## src/rtl/clk_div_ctrl.sv

```systemverilog
// Run-time controller for the toggle clock divider: round-robin divisor updates applied on falling toggles.
// Optional DIVCTL_CHG_CNT_EN adds a saturating 16-bit count of div_act changes (chg_cnt).
module clk_div_ctrl #(
  parameter int          W           = 8,
  parameter int unsigned DEFAULT_DIV = 3
) (
  input  logic         clk,
  input  logic         rst,
  input  logic         en,
  input  logic [1:0]   req_valid,
  input  logic [W-1:0] req_div0,
  input  logic [W-1:0] req_div1,
  output logic [1:0]   req_ready,
  output logic         clk_out,
  output logic         tick,
  output logic [W-1:0] div_act,
  output logic         busy,
  output logic         err
`ifdef DIVCTL_CHG_CNT_EN
  ,
  output logic [15:0]  chg_cnt
`endif
);

  typedef enum logic [1:0] {IDLE, RUN, PEND} state_t;

  state_t       state;
  logic [W-1:0] count, div_pend, div_nxt, hs_div;
  logic         ptr, gidx, hs, wrap;

  // Grant: single valid requester, or the pointer's pick when both are valid.
  always_comb begin
    req_ready = 2'b00;
    gidx      = 1'b0;
    if (!busy) begin
      gidx = (req_valid == 2'b11) ? ptr : req_valid[1];
      if (|req_valid) req_ready = gidx ? 2'b10 : 2'b01;
    end
    hs     = |(req_valid & req_ready);
    hs_div = gidx ? req_div1 : req_div0;
    wrap   = (count == div_act - W'(1));
  end

  // Next divisor: immediate in IDLE or on disable, otherwise only at a falling toggle.
  always_comb begin
    div_nxt = div_act;
    if (state == IDLE || !en) begin
      if (state == PEND)               div_nxt = div_pend;
      else if (hs && hs_div != '0)     div_nxt = hs_div;
    end else if (state == PEND && wrap && clk_out) begin
      div_nxt = div_pend;
    end
  end

  always_ff @(posedge clk) begin
    if (rst) begin
      state    <= IDLE;
      count    <= '0;
      clk_out  <= 1'b0;
      tick     <= 1'b0;
      err      <= 1'b0;
      busy     <= 1'b0;
      div_act  <= W'(DEFAULT_DIV);
      div_pend <= W'(DEFAULT_DIV);
      ptr      <= 1'b0;
    end else begin
      div_act <= div_nxt;
      tick    <= 1'b0;
      err     <= hs && (hs_div == '0);
      if (hs) ptr <= ~gidx;
      case (state)
        IDLE: begin
          count   <= '0;
          clk_out <= 1'b0;
          if (en) state <= RUN;
        end
        default: begin
          if (!en) begin
            state   <= IDLE;
            count   <= '0;
            clk_out <= 1'b0;
            busy    <= 1'b0;
          end else if (wrap) begin
            count   <= '0;
            clk_out <= ~clk_out;
            tick    <= 1'b1;
            if (state == PEND && clk_out) begin
              state <= RUN;
              busy  <= 1'b0;
            end
          end else begin
            count <= count + W'(1);
          end
        end
      endcase
      // A request accepted while running waits for a falling toggle, never the current one.
      if (state == RUN && en && hs && hs_div != '0) begin
        div_pend <= hs_div;
        state    <= PEND;
        busy     <= 1'b1;
      end
    end
  end

`ifdef DIVCTL_CHG_CNT_EN
  always_ff @(posedge clk) begin
    if (rst)                                          chg_cnt <= '0;
    else if (div_nxt != div_act && chg_cnt != 16'hFFFF) chg_cnt <= chg_cnt + 16'd1;
  end
`endif

endmodule

```

## config.mk

```make
export PLATFORM = ihp-sg13g2
export DESIGN_NAME = clk_div_ctrl
export DESIGN_NICKNAME = d
export VERILOG_FILES = /design/src/rtl/clk_div_ctrl.sv
export SDC_FILE = /design/constraint.sdc
export NUM_CORES = 1
export LEC_CHECK = 0
export BUFFER_PORTS_ARGS = -buffer_cell sg13g2_buf_1
export CORE_MARGIN = 30
export CORE_UTILIZATION = 58
export DETAILED_ROUTE_END_ITERATION = 12
export PLACE_DENSITY = 0.84
export RECOVER_POWER = 25
export SYNTH_ARGS = -nofsm -noshare
export SYNTH_HDL_FRONTEND = slang
export SYNTH_SLANG_ARGS = --single-unit
```

## constraint.sdc

```tcl
create_clock -name clk -period 1.75 [get_ports clk]
set_input_delay 0.175 -clock clk [delete_from_list [all_inputs] [get_ports clk]]
set_output_delay 0.175 -clock clk [all_outputs]
set_load 0.02 [all_outputs]
```

==> results.sh, run 1 <==
export IMPL_stages_on_worst_setup_path=8
export IMPL_cts_inserted_buffers=9
export IMPL_drt_pre_antenna_iters=4
export IMPL_pin_count_of_the_biggest_net_entering_global_routing=9
export IMPL_worst_setup_path_start_kind="flip-flop"
export IMPL_buffer_ports_inserted=34
export IMPL_wire_length_of_the_first_global_routing_pass_mm=12.92
export IMPL_cp_slowest_stage_delay_ns=0.23
export IMPL_yosysWarnings=1
export IMPL_track_usage=0.05553
export IMPL_detail_route_drc_violations=0
export IMPL_rsz0062_at_grt="false"
export IMPL_post_drt_via_cell_ratio=5.986
export IMPL_share_of_layout_cells_above_drive_strength_1=0.03252
export IMPL_setup_tns_final_ns=0
export IMPL_power_sequential_fraction=0.624
export IMPL_htree_levels=3
export IMPL_final_instance_area_um2=4654
export IMPL_num_vias=2209
export IMPL_numClockSinks=31
export IMPL_grt_pass1_vias=2207
export IMPL_worstMarginPinSlew_ns=0.3194
export IMPL_gp_congestion=0.5342
export IMPL_slowest_stage="dfrbpq_1"
export IMPL_worstPathRequired_ns=1.85
export IMPL_critical_path_top_delay_family="simple AND/OR/NAND/NOR gates"
export IMPL_root_buffer="buf_4"
export IMPL_maxCapViolations=0
export IMPL_synthDistinctLibCells=30
export IMPL_floorplan_die_area_um2=20390
export IMPL_clk_pin_slew_worst_paths_ns=0.04
export IMPL_syn2layout_area_growth_pct=17.02
export IMPL_drv_fanout=0
export IMPL_cp_max_fo=8
export IMPL_power_combinational_fraction=0.161
export IMPL_ffs_latches_synth=31
export IMPL_cts_hold_repair_buffers=0
export IMPL_worst_path_buf_inv=2
export IMPL_maximum_buffer_depth_of_the_clock_tree=2
export IMPL_clockPowerShare=0.215
export IMPL_grt_remaining_overflow=0
export IMPL_drt_wirelength_per_cell_um=21.48
export IMPL_fmax_ghz=0.6316
export IMPL_synthCells=284
export IMPL_totalWireLength_mm=7.926
export IMPL_ctsResizeCount=0
export IMPL_critPathCaptureType="flip-flop"
export IMPL_layout_worst_path_cycle_share=0.9048
export IMPL_vdd_ir_drop_max_v=0.001914
export IMPL_synth_seq_area_share=0.3819
export IMPL_placement_rows=21
export IMPL_power_leakage_nw=128.2
export IMPL_nets=391
export IMPL_outcome="finished, final reports clean"
export IMPL_cp_arrival_ns=1.69
export IMPL_drt_initial_drc_count=169
export IMPL_setup_viol=0
export IMPL_finalCoreUtilization=0.7101
export IMPL_criticalPathCategory="flip-flop to flip-flop"
export IMPL_core_region_area_um2=6554
export IMPL_antenna_diode_count=0
export IMPL_final_max_slew_violation_count=0
export IMPL_power_net_switching_mw=0.3513
export IMPL_dpl_instance_area_um2=4518
export IMPL_synthesis_area_per_instance_um2=14.00
export IMPL_die_width_um=142.8
export IMPL_clock_latency_ns=0.22
export IMPL_final_hold_violation_count=0
export IMPL_dp_final_hpwl_mm=6.461
export IMPL_fp_dieH_um=142.8
export IMPL_slew_headroom=0.8726
export IMPL_power_density_nw_per_um2=352.3
export IMPL_hold_path_class="primary input to flip-flop"
export IMPL_post_cts_setup_buffer_count=0
export IMPL_tritoncts="done"
export IMPL_netlist_area_um2=3977
export IMPL_floorplan_tapcells=0
export IMPL_critical_path_cell_chain="nor4_2, nand3_1, a21o_1, a221oi_1, buf_1, buf_2, and4_1, or4_1"
export IMPL_design_portCount=35
export IMPL_rr_worst_depth=8
export IMPL_finalCriticalPeriod_ns=1.583
export IMPL_power_share_switching=0.2143
export IMPL_initial_utilization=0.6069
export IMPL_grt_antenna_before_repair=0
export IMPL_p_int_mw=1.288
export IMPL_drtAntennaViolNets=0
export IMPL_hold_path_cell_count=3
export IMPL_worst_skew_ns=0.002508
-- worst register-to-register path: stages (launching register included) --
cell and delay (ns):
dfrbpq_1 0.23, nor4_2 0.19, nand3_1 0.14, a21o_1 0.13, a221oi_1 0.16, buf_1 0.20, buf_2 0.16, and4_1 0.17
or4_1 0.09
-- power groups by stage --
stage,Clock [mW],Combinational [mW],Sequential [mW]
2_1_floorplan,0,0.175,1.04
3_3_place_gp,0,0.256,1.03
3_5_place_dp,0,0.261,1.03
4_1_cts,0.369,0.263,1.02
5_1_grt,0.397,0.296,1.03
6_report,0.353,0.264,1.02
-- metrics by stage --
stage | hold WS, ns | instances | setup WS, ns | total power [mW]
2_1_floorplan | 0.2903 | 314 | 0.3134 | 1.214
3_3_place_gp | 0.3042 | 359 | 0.1930 | 1.288
3_5_place_dp | 0.3051 | 359 | 0.1516 | 1.295
4_1_cts | 0.1899 | 369 | 0.1355 | 1.655
5_1_grt | 0.1995 | 369 | 0.01412 | 1.719
6_report | 0.2033 | 369 | 0.1666 | 1.640
-- metal layers --
layer,routed length [um],global-route usage
Metal2,4037,0.1397
Metal3,3574,0.08809
Metal4,313,0
Metal5,0,0
-- synth_stat cells (all sizes together) --
cell type,number,area share
nor2,34,0.062
dfrbpq,31,0.38
nor3,26,0.061
nand3,18,0.041
o21ai,16,0.036
a21oi,15,0.034
and3,15,0.048
buf,15,0.029
nand2,15,0.027
nor4,15,0.044
inv,14,0.019
nor2b,11,0.025
and2,7,0.016
and4,7,0.026
xnor2,7,0.026
mux2,5,0.023
nand2b,5,0.011
or4,5,0.018
xor2,5,0.018
a21o,4,0.013
a221oi,3,0.011
nand4,3,0.0082
a22oi,2,0.0055
or2,2,0.0046
or3,2,0.0064
nand3b,1,0.0032
tiehi,1,0.0018
-- sequential cells by signal, summed over array words and instances (netlist names), 2 cells and up --
register	count
count	8
div_act	8
div_pend	8
state	2
-- layout make-up --
type | count | area, um2
sequential | 31 | 1519
inverter | 14 | 76.20
clock inverter | 1 | 5.443
tie | 31 | 225.0
fill | 356 | 1900
multi-input combinational | 223 | 2261
timing repair buffer | 60 | 437.3
clock buffer | 9 | 130.6
-- final timing paths --
path / endpoint / slack, ns / start
setup / recovery: div_act[7] / 0.17 / div_act[1]
hold / removal: err / 0.20 / req_valid[1]
setup reg to reg: div_act[7] / 0.17 / div_act[1]
hold reg to reg: div_pend[3] / 0.32 / div_pend[3]
-- cell families (layout without fill, tap and decap cells) --
kind of cell / count (synthesis) / in the layout / synth area share
buffers and inverters: 29 / 84 / 0.04790
muxes: 5 / 5 / 0.02281
xor gates and xnor gates: 12 / 12 / 0.04380
other: 1 / 31 / 0.001825
AOI/OAI and AO/OA: 40 / 40 / 0.09989
DFF: 31 / 31 / 0.3819
and+or+nand+nor: 166 / 166 / 0.4019
-- placed cells by master, fill, tap and decap left out, drive strengths merged, types with 3 or more instances in the layout --
cell type,instances
buf,69
nor2,34
dfrbpq,31
tiehi,31
nor3,26
nand3,18
o21ai,16
a21oi,15
inv,15
nand2,15
and3,15
nor4,15
nor2b,11
xnor2,7
and4,7
and2,7
nand2b,5
mux2,5
xor2,5
or4,5
a21o,4
a221oi,3
nand4,3
(Power assumes the default switching activity.)
==> inputs of run 2 (changes only) <==
--- a/config.mk
+++ b/config.mk
@@ -6,7 +6,6 @@
 export NUM_CORES = 1
 export LEC_CHECK = 0
 export BUFFER_PORTS_ARGS = -buffer_cell sg13g2_buf_1
-export CORE_MARGIN = 30
 export CORE_UTILIZATION = 58
 export DETAILED_ROUTE_END_ITERATION = 12
 export PLACE_DENSITY = 0.84
==> run 2 against run 1 <==
  * Sequential cell count unchanged
  * Critical endpoint is now div_act[5]
  * Sequential power barely moved
  * Register-to-register slack worse by 0.07 ns
  * Global-route usage rose by 2.7 points
  * Largest cell class unchanged
  * Power grew 0.72%
  * Largest power group unchanged
  * Via count down 2.3%
  * Worst setup slack worse by 0.067 ns
  * Critical path depth rose by 1
  * Critical path type unchanged
==> results.sh, run 2 (synthesized netlist as in run 1, its figures left out) <==
export IMPL_fp_dieH_um=117.8
export IMPL_worstPathRequired_ns=1.85
export IMPL_syn2layout_area_growth_pct=18.07
export IMPL_grt_pass1_vias=2287
export IMPL_worst_skew_ns=0.007350
export IMPL_cts_inserted_buffers=9
export IMPL_floorplan_tapcells=0
export IMPL_reg_largest_list="count: 8 flops, div_act: 8 flops, div_pend: 8 flops"
export IMPL_vdd_ir_drop_max_v=0.002699
export IMPL_root_buffer="buf_4"
export IMPL_num_vias=2159
export IMPL_worst_setup_path_start_kind="flip-flop"
export IMPL_floorplan_die_area_um2=13880
export IMPL_power_combinational_fraction=0.165
export IMPL_htree_levels=3
export IMPL_maximum_buffer_depth_of_the_clock_tree=2
export IMPL_grt_remaining_overflow=0
export IMPL_buffer_ports_inserted=34
export IMPL_slew_headroom=0.8666
export IMPL_power_net_switching_mw=0.3596
export IMPL_core_region_area_um2=6516
export IMPL_numClockSinks=31
export IMPL_cp_max_fo=8
export IMPL_leading_cell_type_in_the_layout_fill_and_taps_excluded="buf_1"
export IMPL_power_density_nw_per_um2=351.7
export IMPL_finalCoreUtilization=0.7207
export IMPL_initial_utilization=0.6104
export IMPL_cp_arrival_ns=1.75
export IMPL_placement_rows=21
export IMPL_setup_tns_final_ns=0
export IMPL_drv_fanout=0
export IMPL_hold_path_class="primary input to flip-flop"
export IMPL_critPathCaptureType="flip-flop"
export IMPL_power_sequential_fraction=0.618
export IMPL_clock_latency_ns=0.22
export IMPL_nets=394
export IMPL_share_of_layout_cells_above_drive_strength_1=0.04032
export IMPL_drt_initial_drc_count=129
export IMPL_clk_pin_slew_worst_paths_ns=0.04
export IMPL_final_hold_violation_count=0
export IMPL_design_portCount=35
export IMPL_die_width_um=117.8
export IMPL_fmax_ghz=0.6060
export IMPL_grt_antenna_before_repair=0
export IMPL_detail_route_drc_violations=0
export IMPL_power_mw=1.652
export IMPL_clockPowerShare=0.217
export IMPL_final_max_slew_violation_count=0
export IMPL_wire_length_of_the_first_global_routing_pass_mm=13.20
export IMPL_tritoncts="done"
export IMPL_drt_wirelength_per_cell_um=20.33
export IMPL_drtAntennaViolNets=0
export IMPL_final_cell_count_no_fill=372
export IMPL_antenna_diode_count=0
export IMPL_rsz0062_at_grt="false"
export IMPL_worstMarginPinSlew_ns=0.3346
export IMPL_pin_count_of_the_biggest_net_entering_global_routing=9
export IMPL_post_drt_via_cell_ratio=5.804
export IMPL_setup_viol=0
export IMPL_num_fill_cells=354
export IMPL_layout_cells_most_common_list="60 x buf_1, 34 x nor2_1, 31 x dfrbpq_1, 31 x tiehi, 25 x nor3_1"
export IMPL_totalWireLength_mm=7.563
export IMPL_maxCapViolations=0
export IMPL_layout_worst_path_cycle_share=0.9429
export IMPL_p_int_mw=1.292
export IMPL_power_share_switching=0.2177
export IMPL_outcome="finished, final reports clean"
export IMPL_gp_congestion=0.4716
export IMPL_drt_pre_antenna_iters=4
export IMPL_dp_final_hpwl_mm=6.027
export IMPL_power_leakage_nw=128.2
export IMPL_numPlacedInstances=359
export IMPL_finalCriticalPeriod_ns=1.650
export IMPL_criticalPathCategory="flip-flop to flip-flop"
export IMPL_track_usage=0.08301
run 2: layer usage:
layer,vias up,wire [um],part of all wire,global-route usage
Metal2,933,4264,0.56,0.2244
Metal4,0,150,0.020,0
Metal5,-,0,0,0
Metal3,41,3148,0.42,0.1211
Metal1,1185,-,-,-
run 2: final cells by class:
class                           count  area [um2]  area share
Clock buffer                        9       130.6     0.02782
Tie cell                           31       225.0     0.04791
Timing Repair Buffer               63       477.2      0.1016
Clock inverter                      1       5.443    0.001159
Multi-Input combinational cell    223        2263      0.4818
Inverter                           14       76.20     0.01623
Sequential cell                    31        1519      0.3234
run 2: power by group through the flow:
stage	clock, mW	combinational (mW)	sequential (mW)
6_report	0.358	0.273	1.02
5_1_grt	0.399	0.308	1.02
4_1_cts	0.366	0.267	1.02
3_5_place_dp	0	0.265	1.03
3_3_place_gp	0	0.259	1.03
2_1_floorplan	0	0.175	1.04
run 2: stage by stage:
| stage | area, um2 | hold WS [ns] | setup slack [ns] |
|---|---|---|---|
| floorplan | 4195 | 0.2903 | 0.3134 |
| global placement | 4532 | 0.3029 | 0.1496 |
| detailed placement | 4532 | 0.3063 | 0.05704 |
| CTS | 4668 | 0.1428 | 0.02480 |
| global route | 4696 | 0.1418 | 0.005820 |
| finish | 4696 | 0.1554 | 0.09985 |
run 2: worst max-delay path, stage by stage (launching register included):
cell      delay [ns]
dfrbpq_1        0.23
nor4_2          0.15
buf_2           0.13
nand3_1         0.13
a21o_1          0.14
a221oi_1        0.15
buf_1           0.19
buf_1           0.16
and4_1          0.17
or4_1           0.09
run 2: path summary, 6_finish.rpt:
path / start / cells after the start / slack [ns] / end
min reg2reg: div_pend[6] / 2 / 0.32 / div_pend[6]
max: div_act[0] / 9 / 0.1 / div_act[5]
min: rst / 2 / 0.16 / div_pend[2]
max reg2reg: div_act[0] / 9 / 0.1 / div_act[5]
run 2: repair_timing:
action	CTS	global route
setup buffers	0	3
resized for setup	0	2
setup endpoints to repair	0	17
hold buffers	0	0
==> inputs of run 3 (changes only) <==
--- a/config.mk
+++ b/config.mk
@@ -6,10 +6,12 @@
 export NUM_CORES = 1
 export LEC_CHECK = 0
 export BUFFER_PORTS_ARGS = -buffer_cell sg13g2_buf_1
-export CORE_UTILIZATION = 58
+export CORE_UTILIZATION = 55
 export DETAILED_ROUTE_END_ITERATION = 12
-export PLACE_DENSITY = 0.84
+export PLACE_DENSITY = 0.8
 export RECOVER_POWER = 25
+export SETUP_SLACK_MARGIN = 0.15
+export SLEW_MARGIN = 20
 export SYNTH_ARGS = -nofsm -noshare
 export SYNTH_HDL_FRONTEND = slang
 export SYNTH_SLANG_ARGS = --single-unit
==> run 3 against run 2 <==
  * Final cell count grew 0.54%
  * Clock power is essentially flat
  * Register-to-register slack better by 0.12 ns
  * Critical path depth increased by 1
  * Critical path type unchanged
  * First-iteration DRC count grew 22%
  * Routed wire length rose by 4.4%
  * Sequential power is essentially flat
  * Worst setup slack better by 0.12 ns
  * Highest routed layer unchanged
  * Via count up 4.7%
  * Critical endpoint is now div_act[1]
==> results.sh, run 3 (synthesized netlist as in run 1, its figures left out) <==
export IMPL_final_instance_area_um2=4712
export IMPL_power_density_nw_per_um2=351.4
export IMPL_hold_end="err"
export IMPL_worstPathRequired_ns=1.83
export IMPL_layout_cells_most_common_list="58 x buf_1, 34 x nor2_1, 31 x dfrbpq_1, 31 x tiehi, 25 x nor3_1"
export IMPL_worstMarginPinSlew_ns=0.3487
export IMPL_detail_route_drc_violations=0
export IMPL_worst_setup_path_start_kind="flip-flop"
export IMPL_rsz0062_at_grt="true"
export IMPL_outcome="finished, final reports clean"
export IMPL_dr_wl_metal3_mm=3.295
export IMPL_dp_final_hpwl_mm=6.191
export IMPL_fmax_ghz=0.6541
export IMPL_core_region_area_um2=7025
export IMPL_maxCapViolations=0
export IMPL_timing_reg2reg_setup_slack_ns=0.22
export IMPL_placement_rows=22
export IMPL_pin_count_of_the_biggest_net_entering_global_routing=9
export IMPL_root_buffer="buf_4"
export IMPL_syn2layout_area_growth_pct=18.48
export IMPL_dpl_instance_area_um2=4516
export IMPL_htree_levels=3
export IMPL_floorplan_tapcells=0
export IMPL_track_usage=0.07734
export IMPL_tritoncts="done"
export IMPL_critPathCaptureType="flip-flop"
export IMPL_numClockSinks=31
export IMPL_hold_path_cell_count=3
export IMPL_final_max_slew_violation_count=0
export IMPL_crit_reg2reg_launch="div_act[3]"
export IMPL_drtAntennaViolNets=0
export IMPL_criticalPathCategory="flip-flop to flip-flop"
export IMPL_worst_skew_ns=0.006616
export IMPL_drt_initial_drc_count=158
export IMPL_hp_start="req_valid[1]"
export IMPL_drt_wirelength_per_cell_um=21.11
export IMPL_share_of_layout_cells_above_drive_strength_1=0.05080
export IMPL_final_hold_violation_count=0
export IMPL_power_leakage_nw=159.3
export IMPL_die_width_um=120.0
export IMPL_clock_latency_ns=0.23
export IMPL_clk_pin_slew_worst_paths_ns=0.04
export IMPL_rr_worst_depth=10
export IMPL_routed_wl_metal4_um=382
export IMPL_layout_worst_path_cycle_share=0.8735
export IMPL_floorplan_die_area_um2=14410
export IMPL_final_cell_count_no_fill=374
export IMPL_grt_remaining_overflow=0
export IMPL_drv_fanout=0
export IMPL_fp_dieH_um=120.0
export IMPL_whs_ns=0.2059
export IMPL_grt_pass1_vias=2182
export IMPL_buffer_ports_inserted=34
export IMPL_maximum_buffer_depth_of_the_clock_tree=2
export IMPL_finalCoreUtilization=0.6707
export IMPL_setup_tns_final_ns=0
export IMPL_finalCriticalPeriod_ns=1.529
export IMPL_routed_metal2_length_mm=4.217
export IMPL_multiInputGateArea_um2=2266
export IMPL_gp_congestion=0.5295
export IMPL_initial_utilization=0.5661
export IMPL_power_mw=1.656
export IMPL_cp_max_fo=8
export IMPL_hold_path_class="primary input to flip-flop"
export IMPL_slew_headroom=0.8609
export IMPL_setup_slack_after_placement_ns=0.07024
export IMPL_grt_antenna_before_repair=0
export IMPL_wire_length_of_the_first_global_routing_pass_mm=12.61
export IMPL_num_vias=2260
export IMPL_design_portCount=35
export IMPL_totalWireLength_mm=7.895
export IMPL_reg_largest_list="count: 8 flops, div_act: 8 flops, div_pend: 8 flops"
export IMPL_cp_arrival_ns=1.60
export IMPL_numPlacedInstances=358
export IMPL_num_fill_cells=377
export IMPL_cts_inserted_buffers=9
export IMPL_post_drt_via_cell_ratio=6.043
export IMPL_nets=396
export IMPL_layout_setup_ws_ns=0.2213
export IMPL_drt_pre_antenna_iters=4
export IMPL_cts_hold_repair_buffers=0
export IMPL_crit_start="div_act[3]"
export IMPL_vdd_ir_drop_max_v=0.002318
export IMPL_seqCellArea_um2=1519
export IMPL_antenna_diode_count=0
export IMPL_setup_viol=0
export IMPL_leading_cell_type_in_the_layout_fill_and_taps_excluded="buf_1"
export IMPL_worstReg2RegEnd="div_act[1]"
run 3: cell types whose count changed in the layout (fill, tap and decap cells not counted), sizes merged:
cell  previous run  this run
buf             72        74
run 3: worst max-delay path, cell delays in order, from the launching register on:
cell and delay, ns:
dfrbpq_1 0.23, nor4_2 0.19, buf_1 0.11, buf_1 0.10, xnor2_1 0.07, or3_1 0.16
a21oi_2 0.11, buf_4 0.14, buf_1 0.08, a21oi_1 0.07, nor3_1 0.12
run 3: where the power goes:
| group | switching [mW] | total, mW | internal, mW |
|---|---|---|---|
| clock | 0.172 | 0.361 | 0.189 |
| sequential | 0.0284 | 1.02 | 0.994 |
| combinational | 0.163 | 0.272 | 0.109 |
run 3: worst max path at each step:
stage / to / slack, ns / cells past startpoint
floorplan: div_act[2] / 0.31 / 7
global placement: div_act[5] / 0.19 / 8
detailed placement: div_act[5] / 0.07 / 8
CTS: div_act[3] / 0.16 / 8
global route: div_act[1] / 0.13 / 10
finish: div_act[1] / 0.22 / 10
run 3: layout make-up:
cell class / instances / share of cell area
Tie cell: 31 / 0.04775
Clock inverter: 1 / 0.001155
Inverter: 14 / 0.01617
Timing Repair Buffer: 65 / 0.1040
Clock buffer: 9 / 0.02772
Sequential cell: 31 / 0.3223
Multi-Input combinational cell: 223 / 0.4809
run 3: what timing repair did:
| action | in CTS | in global routing |
|---|---|---|
| pin swaps | 1 | 3 |
| setup buffers | 1 | 5 |
| endpoints found under the setup margin | 10 | 11 |
| hold endpoints to repair | 0 | 0 |
| resized for setup | 0 | 7 |
run 3: routing by layer:
layer   share of wire  GRT usage
Metal2           0.53     0.2120
Metal3           0.42     0.1100
Metal5              0          0
Metal4          0.048          0
